`src/rtl/axi_lite_pkg.sv`:
```
// Shared definitions for the AXI4-Lite master controller.
// Response encodings and the controller state type.
package axi_lite_pkg;

   localparam logic [1:0] RESP_OKAY   = 2'b00;
   localparam logic [1:0] RESP_EXOKAY = 2'b01;
   localparam logic [1:0] RESP_SLVERR = 2'b10;
   localparam logic [1:0] RESP_DECERR = 2'b11;

   typedef enum logic [2:0] {
      ST_IDLE,
      ST_WR_REQ,
      ST_WR_RESP,
      ST_RD_REQ,
      ST_RD_DATA,
      ST_RSP
   } state_e;

endpackage

```
`src/rtl/axi_lite_watchdog.sv`:
```
// Transaction watchdog: counts cycles while run_i is high.
// expire_o pulses on the LIMIT-th consecutive running cycle.
module axi_lite_watchdog #(
   parameter int unsigned LIMIT = 1024
) (
   input  logic clk_i,
   input  logic rst_i,
   input  logic run_i,
   output logic expire_o
);

   localparam int unsigned CW = $clog2(LIMIT);

   logic [CW-1:0] count_q, count_d;

   always_comb begin
      count_d = '0;
      if (run_i) count_d = count_q + CW'(1);
   end

   always_ff @(posedge clk_i or posedge rst_i) begin
      if (rst_i) count_q <= '0;
      else       count_q <= count_d;
   end

   assign expire_o = run_i && (count_q == CW'(LIMIT - 1));

endmodule

```
`src/rtl/axi_lite_master_ctrl.sv`:
```
// Single-outstanding AXI4-Lite master behind a command/response port.
// Define AXIL_TIMEOUT_EN to abort stalled transactions with SLVERR.
module axi_lite_master_ctrl
   import axi_lite_pkg::*;
#(
   parameter int unsigned ADDR_WIDTH     = 32,
   parameter int unsigned DATA_WIDTH     = 32,
   parameter logic [2:0]  PROT           = 3'b000,
   parameter int unsigned TIMEOUT_CYCLES = 1024
) (
   input  logic                    ACLK,
   input  logic                    ARESET,
   input  logic                    CMD_VALID,
   output logic                    CMD_READY,
   input  logic                    CMD_WRITE,
   input  logic [ADDR_WIDTH-1:0]   CMD_ADDR,
   input  logic [DATA_WIDTH-1:0]   CMD_WDATA,
   input  logic [DATA_WIDTH/8-1:0] CMD_WSTRB,
   output logic                    RSP_VALID,
   input  logic                    RSP_READY,
   output logic [DATA_WIDTH-1:0]   RSP_RDATA,
   output logic [1:0]              RSP_RESP,
   output logic [ADDR_WIDTH-1:0]   AWADDR,
   output logic [2:0]              AWPROT,
   output logic                    AWVALID,
   input  logic                    AWREADY,
   output logic [DATA_WIDTH-1:0]   WDATA,
   output logic [DATA_WIDTH/8-1:0] WSTRB,
   output logic                    WVALID,
   input  logic                    WREADY,
   input  logic [1:0]              BRESP,
   input  logic                    BVALID,
   output logic                    BREADY,
   output logic [ADDR_WIDTH-1:0]   ARADDR,
   output logic [2:0]              ARPROT,
   output logic                    ARVALID,
   input  logic                    ARREADY,
   input  logic [DATA_WIDTH-1:0]   RDATA,
   input  logic [1:0]              RRESP,
   input  logic                    RVALID,
   output logic                    RREADY
);

   if (!(DATA_WIDTH == 32 || DATA_WIDTH == 64)) begin : g_bad_dw
      $error("DATA_WIDTH must be 32 or 64");
   end
   if (TIMEOUT_CYCLES < 2) begin : g_bad_to
      $error("TIMEOUT_CYCLES must be at least 2");
   end

   state_e                  state_q;
   logic                    cmd_ready_q, rsp_valid_q;
   logic                    awvalid_q, wvalid_q, bready_q;
   logic                    arvalid_q, rready_q;
   logic [ADDR_WIDTH-1:0]   addr_q;
   logic [DATA_WIDTH-1:0]   wdata_q, rdata_q;
   logic [DATA_WIDTH/8-1:0] wstrb_q;
   logic [1:0]              resp_q;
   logic                    expire;
   logic                    aw_ok, w_ok;

`ifdef AXIL_TIMEOUT_EN
   logic wd_run;

   assign wd_run = (state_q != ST_IDLE) && (state_q != ST_RSP);

   axi_lite_watchdog #(
      .LIMIT (TIMEOUT_CYCLES)
   ) u_watchdog (
      .clk_i    (ACLK),
      .rst_i    (ARESET),
      .run_i    (wd_run),
      .expire_o (expire)
   );
`else
   assign expire = 1'b0;
`endif

   // A channel is finished once its VALID is low or is handshaking now.
   assign aw_ok = !awvalid_q || AWREADY;
   assign w_ok  = !wvalid_q || WREADY;

   always_ff @(posedge ACLK or posedge ARESET) begin
      if (ARESET) begin
         state_q     <= ST_IDLE;
         cmd_ready_q <= 1'b1;
         rsp_valid_q <= 1'b0;
         awvalid_q   <= 1'b0;
         wvalid_q    <= 1'b0;
         bready_q    <= 1'b0;
         arvalid_q   <= 1'b0;
         rready_q    <= 1'b0;
         addr_q      <= '0;
         wdata_q     <= '0;
         wstrb_q     <= '0;
         rdata_q     <= '0;
         resp_q      <= '0;
      end else if (expire) begin
         awvalid_q   <= 1'b0;
         wvalid_q    <= 1'b0;
         bready_q    <= 1'b0;
         arvalid_q   <= 1'b0;
         rready_q    <= 1'b0;
         rdata_q     <= '0;
         resp_q      <= RESP_SLVERR;
         rsp_valid_q <= 1'b1;
         state_q     <= ST_RSP;
      end else begin
         unique case (state_q)
            ST_IDLE: begin
               if (CMD_VALID) begin
                  cmd_ready_q <= 1'b0;
                  addr_q      <= CMD_ADDR;
                  if (CMD_WRITE) begin
                     wdata_q   <= CMD_WDATA;
                     wstrb_q   <= CMD_WSTRB;
                     awvalid_q <= 1'b1;
                     wvalid_q  <= 1'b1;
                     state_q   <= ST_WR_REQ;
                  end else begin
                     arvalid_q <= 1'b1;
                     state_q   <= ST_RD_REQ;
                  end
               end
            end
            ST_WR_REQ: begin
               if (AWREADY) awvalid_q <= 1'b0;
               if (WREADY)  wvalid_q  <= 1'b0;
               if (aw_ok && w_ok) begin
                  bready_q <= 1'b1;
                  state_q  <= ST_WR_RESP;
               end
            end
            ST_WR_RESP: begin
               if (BVALID) begin
                  bready_q    <= 1'b0;
                  resp_q      <= BRESP;
                  rdata_q     <= '0;
                  rsp_valid_q <= 1'b1;
                  state_q     <= ST_RSP;
               end
            end
            ST_RD_REQ: begin
               if (ARREADY) begin
                  arvalid_q <= 1'b0;
                  rready_q  <= 1'b1;
                  state_q   <= ST_RD_DATA;
               end
            end
            ST_RD_DATA: begin
               if (RVALID) begin
                  rready_q    <= 1'b0;
                  rdata_q     <= RDATA;
                  resp_q      <= RRESP;
                  rsp_valid_q <= 1'b1;
                  state_q     <= ST_RSP;
               end
            end
            ST_RSP: begin
               if (RSP_READY) begin
                  rsp_valid_q <= 1'b0;
                  cmd_ready_q <= 1'b1;
                  state_q     <= ST_IDLE;
               end
            end
            default: state_q <= ST_IDLE;
         endcase
      end
   end

   assign CMD_READY = cmd_ready_q;
   assign RSP_VALID = rsp_valid_q;
   assign RSP_RDATA = rdata_q;
   assign RSP_RESP  = resp_q;
   assign AWADDR    = addr_q;
   assign AWPROT    = PROT;
   assign AWVALID   = awvalid_q;
   assign WDATA     = wdata_q;
   assign WSTRB     = wstrb_q;
   assign WVALID    = wvalid_q;
   assign BREADY    = bready_q;
   assign ARADDR    = addr_q;
   assign ARPROT    = PROT;
   assign ARVALID   = arvalid_q;
   assign RREADY    = rready_q;

endmodule

```
`config.mk`:
```
export PLATFORM = asap7
export DESIGN_NAME = axi_lite_master_ctrl
export DESIGN_NICKNAME = d
export VERILOG_FILES = /design/src/rtl/axi_lite_pkg.sv /design/src/rtl/axi_lite_watchdog.sv /design/src/rtl/axi_lite_master_ctrl.sv
export SDC_FILE = /design/constraint.sdc
export NUM_CORES = 1
export LEC_CHECK = 0
export ABC_AREA = 1
export BUFFER_PORTS_ARGS = -buffer_cell BUFx2_ASAP7_75t_R
export CORE_ASPECT_RATIO = 1.4
export CORE_MARGIN = 3
export CORE_UTILIZATION = 45
export CORNER = BC
export DETAILED_ROUTE_END_ITERATION = 7
export HOLD_SLACK_MARGIN = 12.0
export PLACE_DENSITY = 0.83
export REMOVE_ABC_BUFFERS = 1
export SYNTH_ARGS = -nofsm -noshare
export SYNTH_HDL_FRONTEND = slang
export SYNTH_SLANG_ARGS = --single-unit
```
`constraint.sdc`:
```
# times in ps, capacitances in fF
create_clock -name ACLK -period 350 [get_ports ACLK]
set_clock_uncertainty 15 [all_clocks]
set_input_delay 35 -clock ACLK [delete_from_list [all_inputs] [get_ports ACLK]]
set_output_delay 35 -clock ACLK [all_outputs]
set_load 1 [all_outputs]
```
==> impl_metrics.yaml, run 1 <==
cts:
  cts_made_buffers: 9
  cts_tree: "done"
  cts-htree-levels: 3
  cts.clk_slew.worst_paths_ps: 24
  clockRootBuffer: "BUFx4"
  clk_path_buf_depth: 2
  clk_latency_ps: 51
  cts_sinks: 112
timing:
  setup_viol: 0
  tightest_slew_ps: 118
  rsz0062_at_grt: "no"
  hold_violations: 0
  finalSetupTns_ps: 0
  whs_ps: 13.9
  fmax_ghz: 3.76
  post-route-period-util: 0.761
  period_minus_slack_ps: 266
  slew_headroom: 0.631
  slew_violations: 0
  worst_slack_ps: 83.8
grt:
  grt_pass1_vias: 6966
  gr-total-overflow: 0
  grt_max_degree: 36
  grt_pass1_wl_um: 3990
  grt_usage: 0.0872
setup_path:
  cp_max_fo: 34
  crit_end: "RSP_RESP[0]$_DFFE_PP0P_"
  crit_arrival_ps: 301
  worstPathRequired_ps: 385
  worstSetupPathType: "flop to flop"
  r2r_start: "state_q[1]$_DFFE_PP0P_"
  r2r_cells: 10
  rrSetupSlack_ps: 84
  r2r_end: "RSP_RESP[0]$_DFFE_PP0P_"
  startpoint: "state_q[1]$_DFFE_PP0P_"
  worst_setup_path_end_kind: "flop"
  worstSetupStartpointType: "flop"
pwr:
  combinationalPowerShare: 0.549
  power_density_mw_per_mm2: 21100
  seqPwrFrac: 0.351
  power_frac_clock: 0.100
  p_int_mw: 1.64
  p_leak_nw: 60.6
  peakVddDrop_v: 0.0104
  switching_share: 0.385
  p_sw_mw: 1.02
  p_total_mw: 2.66
place:
  dp_hpwl_um: 1980
  io_buffers: 254
  dp_slack_ps: 104
  placed_cell_area_um2: 100
  gp_congestion: 0.542
floorplan:
  die_h_um: 21.6
  coreArea_um2: 167
  ioPinCount: 261
  initial_core_util: 0.464
  die_area_um2: 369
  num_rows: 56
  die_w_um: 17.1
synthesis:
  yosys.cell_types.count: 24
  synth_area_leader_cell: "DFFASRHQNx1"
  netlist_area_um2: 77.7
  ys_ff_latch: 112
  netlist_instances: 565
  yosys_warnings: 1
  synthArstFlopShare: 1.00
  yosysTopAreaCellShare: 0.546
  avgSynthCellArea_um2: 0.138
  ys.flop_type: "DFFASRHQNx1"
  synth.area.top_cells: "DFFASRHQNx1, AO21x1, AND3x1"
  synth_seq_area_share: 0.546
finish:
  post-route-cell-area_um2: 126
  syn2layout_area_growth_pct: 62.4
  finalNetCount: 1331
  fillers: 683
  drive_gt1_frac: 0.520
  n_antenna_cell: 0
status:
  outcome: "finished, final reports clean"
min_path:
  hold_path.class: "input port to flop"
  min_delay_path_depth: 5
  min_from: "RDATA[18]"
routing:
  drtIter0Drc: 239
  drc: 0
  ant_nets: 0
  drt_pass1_iterations: 4
  wl_per_cell_um: 2.24
  wirelength_um: 2990
  vias: 7855
  vias_per_cell: 5.89
flow_run:
  drv_cap: 0
==> metal layers <==
| layer | wire length (um) | up-vias | share of wire | track usage |
|---|---|---|---|---|
| M1 | - | 2886 | - | - |
| M6 | 0 | 0 | 0 | 0 |
| M7 | 0 | - | 0 | 0 |
| M4 | 403 | 234 | 0.13 | 0.0517 |
| M2 | 758 | 3989 | 0.25 | 0.139 |
| M3 | 1500 | 742 | 0.50 | 0.179 |
| M5 | 331 | 4 | 0.11 | 0.0598 |
==> power groups by stage <==
stage                     Clock [mW]  Sequential, mW  Combinational [mW]
after CTS                      0.266           0.927                1.39
after global routing           0.279           0.944                1.53
after global placement             0           0.938                1.22
final                          0.265           0.935                1.46
after detailed placement           0           0.942                1.23
after floorplan                    0           0.930               0.749
==> synthesized netlist by cell type (4+ instances only) <==
cell and n:
AND3x1 66, AO21x1 98, AO21x2 10, BUFx2 55
BUFx6f 7, DFFASRHQNx1 112, INVx1 119, INVx2 4
NAND2x1 12, NAND2x2 4, NAND3x1 6, NOR2x1 47
OAI21x1 4
==> area by class of cell <==
type                    instances  area [um2]  area share
inverters                     124        5.53      0.0438
clock inverters                 6        1.02     0.00808
multi-input cells             261        24.3       0.193
flip-flops and latches        112        42.5       0.336
well taps                     112        3.27      0.0259
tie cells                     118        5.16      0.0409
repair buffers                591        43.4       0.344
clock buffers                  10        1.09     0.00866
==> layout by cell type, fill, tap and decap left out <==
master	synthesis	layout
BUFx8	0	1
AND3x1	66	66
TIEHIx1	1	112
NAND2x1	12	12
NOR2x1	47	46
CKINVDCx5p33	0	1
INVx3	1	3
BUFx6f	7	3
DFFASRHQNx1	112	112
NAND3x1	6	6
BUFx4	0	9
INVx2	4	5
CKINVDCx6p67	0	1
OA21x2	2	2
OAI21x1	4	4
TIELOx1	1	6
INVx5	0	2
AOI21x1	3	3
AO21x1	98	98
BUFx3	3	7
NOR2x2	2	3
AND2x2	3	3
NAND2x2	4	4
BUFx2	55	581
OA22x2	1	1
NOR3x1	3	3
AO21x2	10	10
INVx1	119	118
==> stage by stage <==
step | util | std cells
6_report | 0.754 | 1334
5_1_grt | 0.754 | 1334
4_1_cts | 0.701 | 1211
3_5_place_dp | 0.599 | 991
3_3_place_gp | 0.599 | 991
2_1_floorplan | - | 615
==> logic make-up after synthesis <==
kind of cell	count (synthesis)	share of synthesized area
buffers and inverters	190	0.140
and+or+nand+nor	143	0.174
other	2	0.00113
DFF	112	0.546
AOI/OAI and AO/OA	118	0.138
==> worst max-delay path: stages (launching register included) <==
cell,delay (ps)
DFFASRHQNx1,64
NAND2x2,25
NOR2x2,16
BUFx3,37
AND2x2,27
AO21x1,15
BUFx2,14
NAND2x1,7
BUFx2,16
OAI21x1,7
BUFx2,15
==> state kept, by name, summed over array words and instances, names as in the netlist <==
name	count
RSP_RESP	2
CMD_READY	1
AWVALID	1
state_q	3
ARADDR	32
RSP_VALID	1
RREADY	1
RSP_RDATA	32
ARVALID	1
WDATA	32
BREADY	1
WSTRB	4
WVALID	1
==> what timing repair did <==
| item | CTS | global route |
|---|---|---|
| setup buffers | 0 | 0 |
| hold buffers | 204 | 123 |
| hold endpoints to repair | 143 | 72 |
| resized for setup | 0 | 0 |
==> how the worst min path moves through the flow <==
stage	slack, ps	end
3_3_place_gp	23	RSP_RESP[1]$_DFFE_PP0P_
6_report	14	RSP_RDATA[18]$_DFFE_PP0P_
5_1_grt	13	WDATA[8]$_DFFE_PP0P_
2_1_floorplan	22	RSP_RESP[0]$_DFFE_PP0P_
4_1_cts	-13	RSP_RDATA[31]$_DFFE_PP0P_
3_5_place_dp	23	RSP_RESP[1]$_DFFE_PP0P_
(Power assumes the default switching activity.)
==> inputs of run 2 (changes only) <==
- PLACE_DENSITY: 0.83 -> 0.8
- clock period: 350 -> 250 ps (I/O delays scaled with it)
==> run 2 against run 1 <==
  * Via count grew 8.4%
  * Global-route usage grew 0.20 points
  * Final cell count grew 6.2%
  * First-iteration DRC count grew 5.0%
  * Sequential power grew 40%
  * Sequential share of layout area shrank 1.4 points
  * Design area grew 4.4%
  * Critical path type unchanged
  * Critical endpoint is now WDATA[28]$_DFFE_PP0P_
  * Largest power group unchanged
==> impl_metrics.yaml, run 2 (synthesis results as in run 1) <==
status:
  outcome: "finished, final reports clean"
routing:
  drc: 0
  vias: 8515
  drtIter0Drc: 251
  wl_per_cell_um: 2.37
  drt_pass1_iterations: 4
  ant_nets: 0
  wirelength_um: 3370
  vias_per_cell: 6.01
grt:
  grt_usage: 0.0893
  grt-busiest-layer: "M3"
  use_m4: 0.0504
  m2_usage: 0.135
  grtUsagem3: 0.186
  gr-total-overflow: 0
  grt_pass1_vias: 7023
  grt_pass1_wl_um: 4060
  grt_max_degree: 43
timing:
  worst_slack_ps: 4.77
  post-route-period-util: 0.981
  setup_viol: 0
  period_minus_slack_ps: 245
  hold_violations: 0
  fmax_ghz: 4.08
  tightest_slew_ps: 72.3
  slew_headroom: 0.774
  slew_violations: 0
  whs_ps: 13.3
pwr:
  p_leak_nw: 64.4
  power_density_mw_per_mm2: 29300
  peakVddDrop_v: 0.0134
cts:
  clk_latency_ps: 52
  clk_path_buf_depth: 2
  cts_made_buffers: 9
  cts_sinks: 112
  clockRootBuffer: "BUFx4"
  cts-htree-levels: 3
  cts.clk_slew.worst_paths_ps: 24
  cts_tree: "done"
setup_path:
  cp_max_fo: 42
  worst_setup_path_end_kind: "flop"
  worstSetupStartpointType: "flop"
  crit_arrival_ps: 271
  crit_chain: "NAND2x2 -> NOR2x2 -> NAND2x2 -> NOR2x2 -> BUFx6f -> NOR2x1 -> AO21x1 -> BUFx2"
  cpPeakStageDelay_ps: 54
  worstPathRequired_ps: 276
  worstSetupPathType: "flop to flop"
  cpMaxStageDelayCell: "DFFASRHQNx1"
place:
  io_buffers: 254
  placed_cell_area_um2: 101
  gp_congestion: 0.539
  dp_slack_ps: 10.9
  dp_hpwl_um: 1990
finish:
  finalNetCount: 1414
  final_util: 0.788
  syn2layout_area_growth_pct: 69.6
  mostFrequentLayoutCell: "BUFx2"
  drive_gt1_frac: 0.551
  post-route-cell-area_um2: 132
  n_antenna_cell: 0
  multiInputGateArea_um2: 24.3
  mostFrequentLayoutCells: "BUFx2, INVx1, DFFASRHQNx1, TIEHIx1, AO21x1"
  fillers: 615
  regArea_um2: 42.5
floorplan:
  initial_core_util: 0.464
  ioPinCount: 261
  coreArea_um2: 167
  die_area_um2: 369
  num_rows: 56
  die_h_um: 21.6
  die_w_um: 17.1
min_path:
  hold_path.class: "input port to flop"
flow_run:
  drv_cap: 0
run 2: cell count changes in the layout (fill, tap and decap cells not counted), moves of 2 or more:
| cell | previous run | this run |
|---|---|---|
| BUFx2 | 581 | 659 |
| BUFx3 | 7 | 14 |
| INVx4 | 0 | 2 |
| INVx3 | 3 | 1 |
run 2: area by class of cell:
cell class                 instances  area share
sequential                       112       0.322
multi-input combinational        261       0.185
clock buffer                      11     0.00884
inverter                         124      0.0419
tap                              112      0.0248
timing repair buffer             674       0.375
clock inverter                     5     0.00365
tie                              118      0.0391
run 2: worst max-delay path, delay by kind of cell (launching register included):
kind | cells | cell delay (ps)
flip-flops | 1 | 54
AO/OA/AOI/OAI | 1 | 16
buffers and inverters | 2 | 42
AND/OR/NAND/NOR | 5 | 97
run 2: path summary, 6_finish.rpt:
kind,startpoint,to,slack (ps),cells after the start
min reg2reg,RSP_RESP[1]$_DFFE_PP0P_,RSP_RESP[1]$_DFFE_PP0P_,24,1
min in group asynchronous,ARESET,RSP_VALID$_DFFE_PP0P_,20,6
max reg2reg,state_q[0]$_DFFE_PP0P_,WDATA[28]$_DFFE_PP0P_,5,8
min,ARREADY,state_q[1]$_DFFE_PP0P_,13,8
max,state_q[0]$_DFFE_PP0P_,WDATA[28]$_DFFE_PP0P_,5,8
max in group asynchronous,ARESET,WDATA[30]$_DFFE_PP0P_,141,7
run 2: metal layers:
layer  vias to the layer above  wire [um]
M7                           -          0
M6                           0          0
M5                           0        346
M4                         224        459
M3                         857       1770
M2                        4382        784
M1                        3052          -
run 2: per-stage QoR:
| stage | setup TNS, ps | power (mW) | std cells |
|---|---|---|---|
| floorplan | -6840 | 2.35 | 615 |
| global placement | 0 | 3.03 | 996 |
| detailed placement | 0 | 3.05 | 996 |
| CTS | 0 | 3.65 | 1216 |
| global route | -0.572 | 3.99 | 1417 |
| finish | 0 | 3.87 | 1417 |
run 2: repair_timing:
item | in CTS | in global routing
setup endpoints to repair | 0 | 35
hold endpoints to repair | 140 | 112
hold buffers | 204 | 200
setup buffers | 0 | 1
gates resized for setup | 0 | 0
run 2: power breakdown:
part,internal [mW],switching [mW],total (mW)
clock network,0.125,0.242,0.368
logic,1.12,1.07,2.19
registers,1.12,0.185,1.31
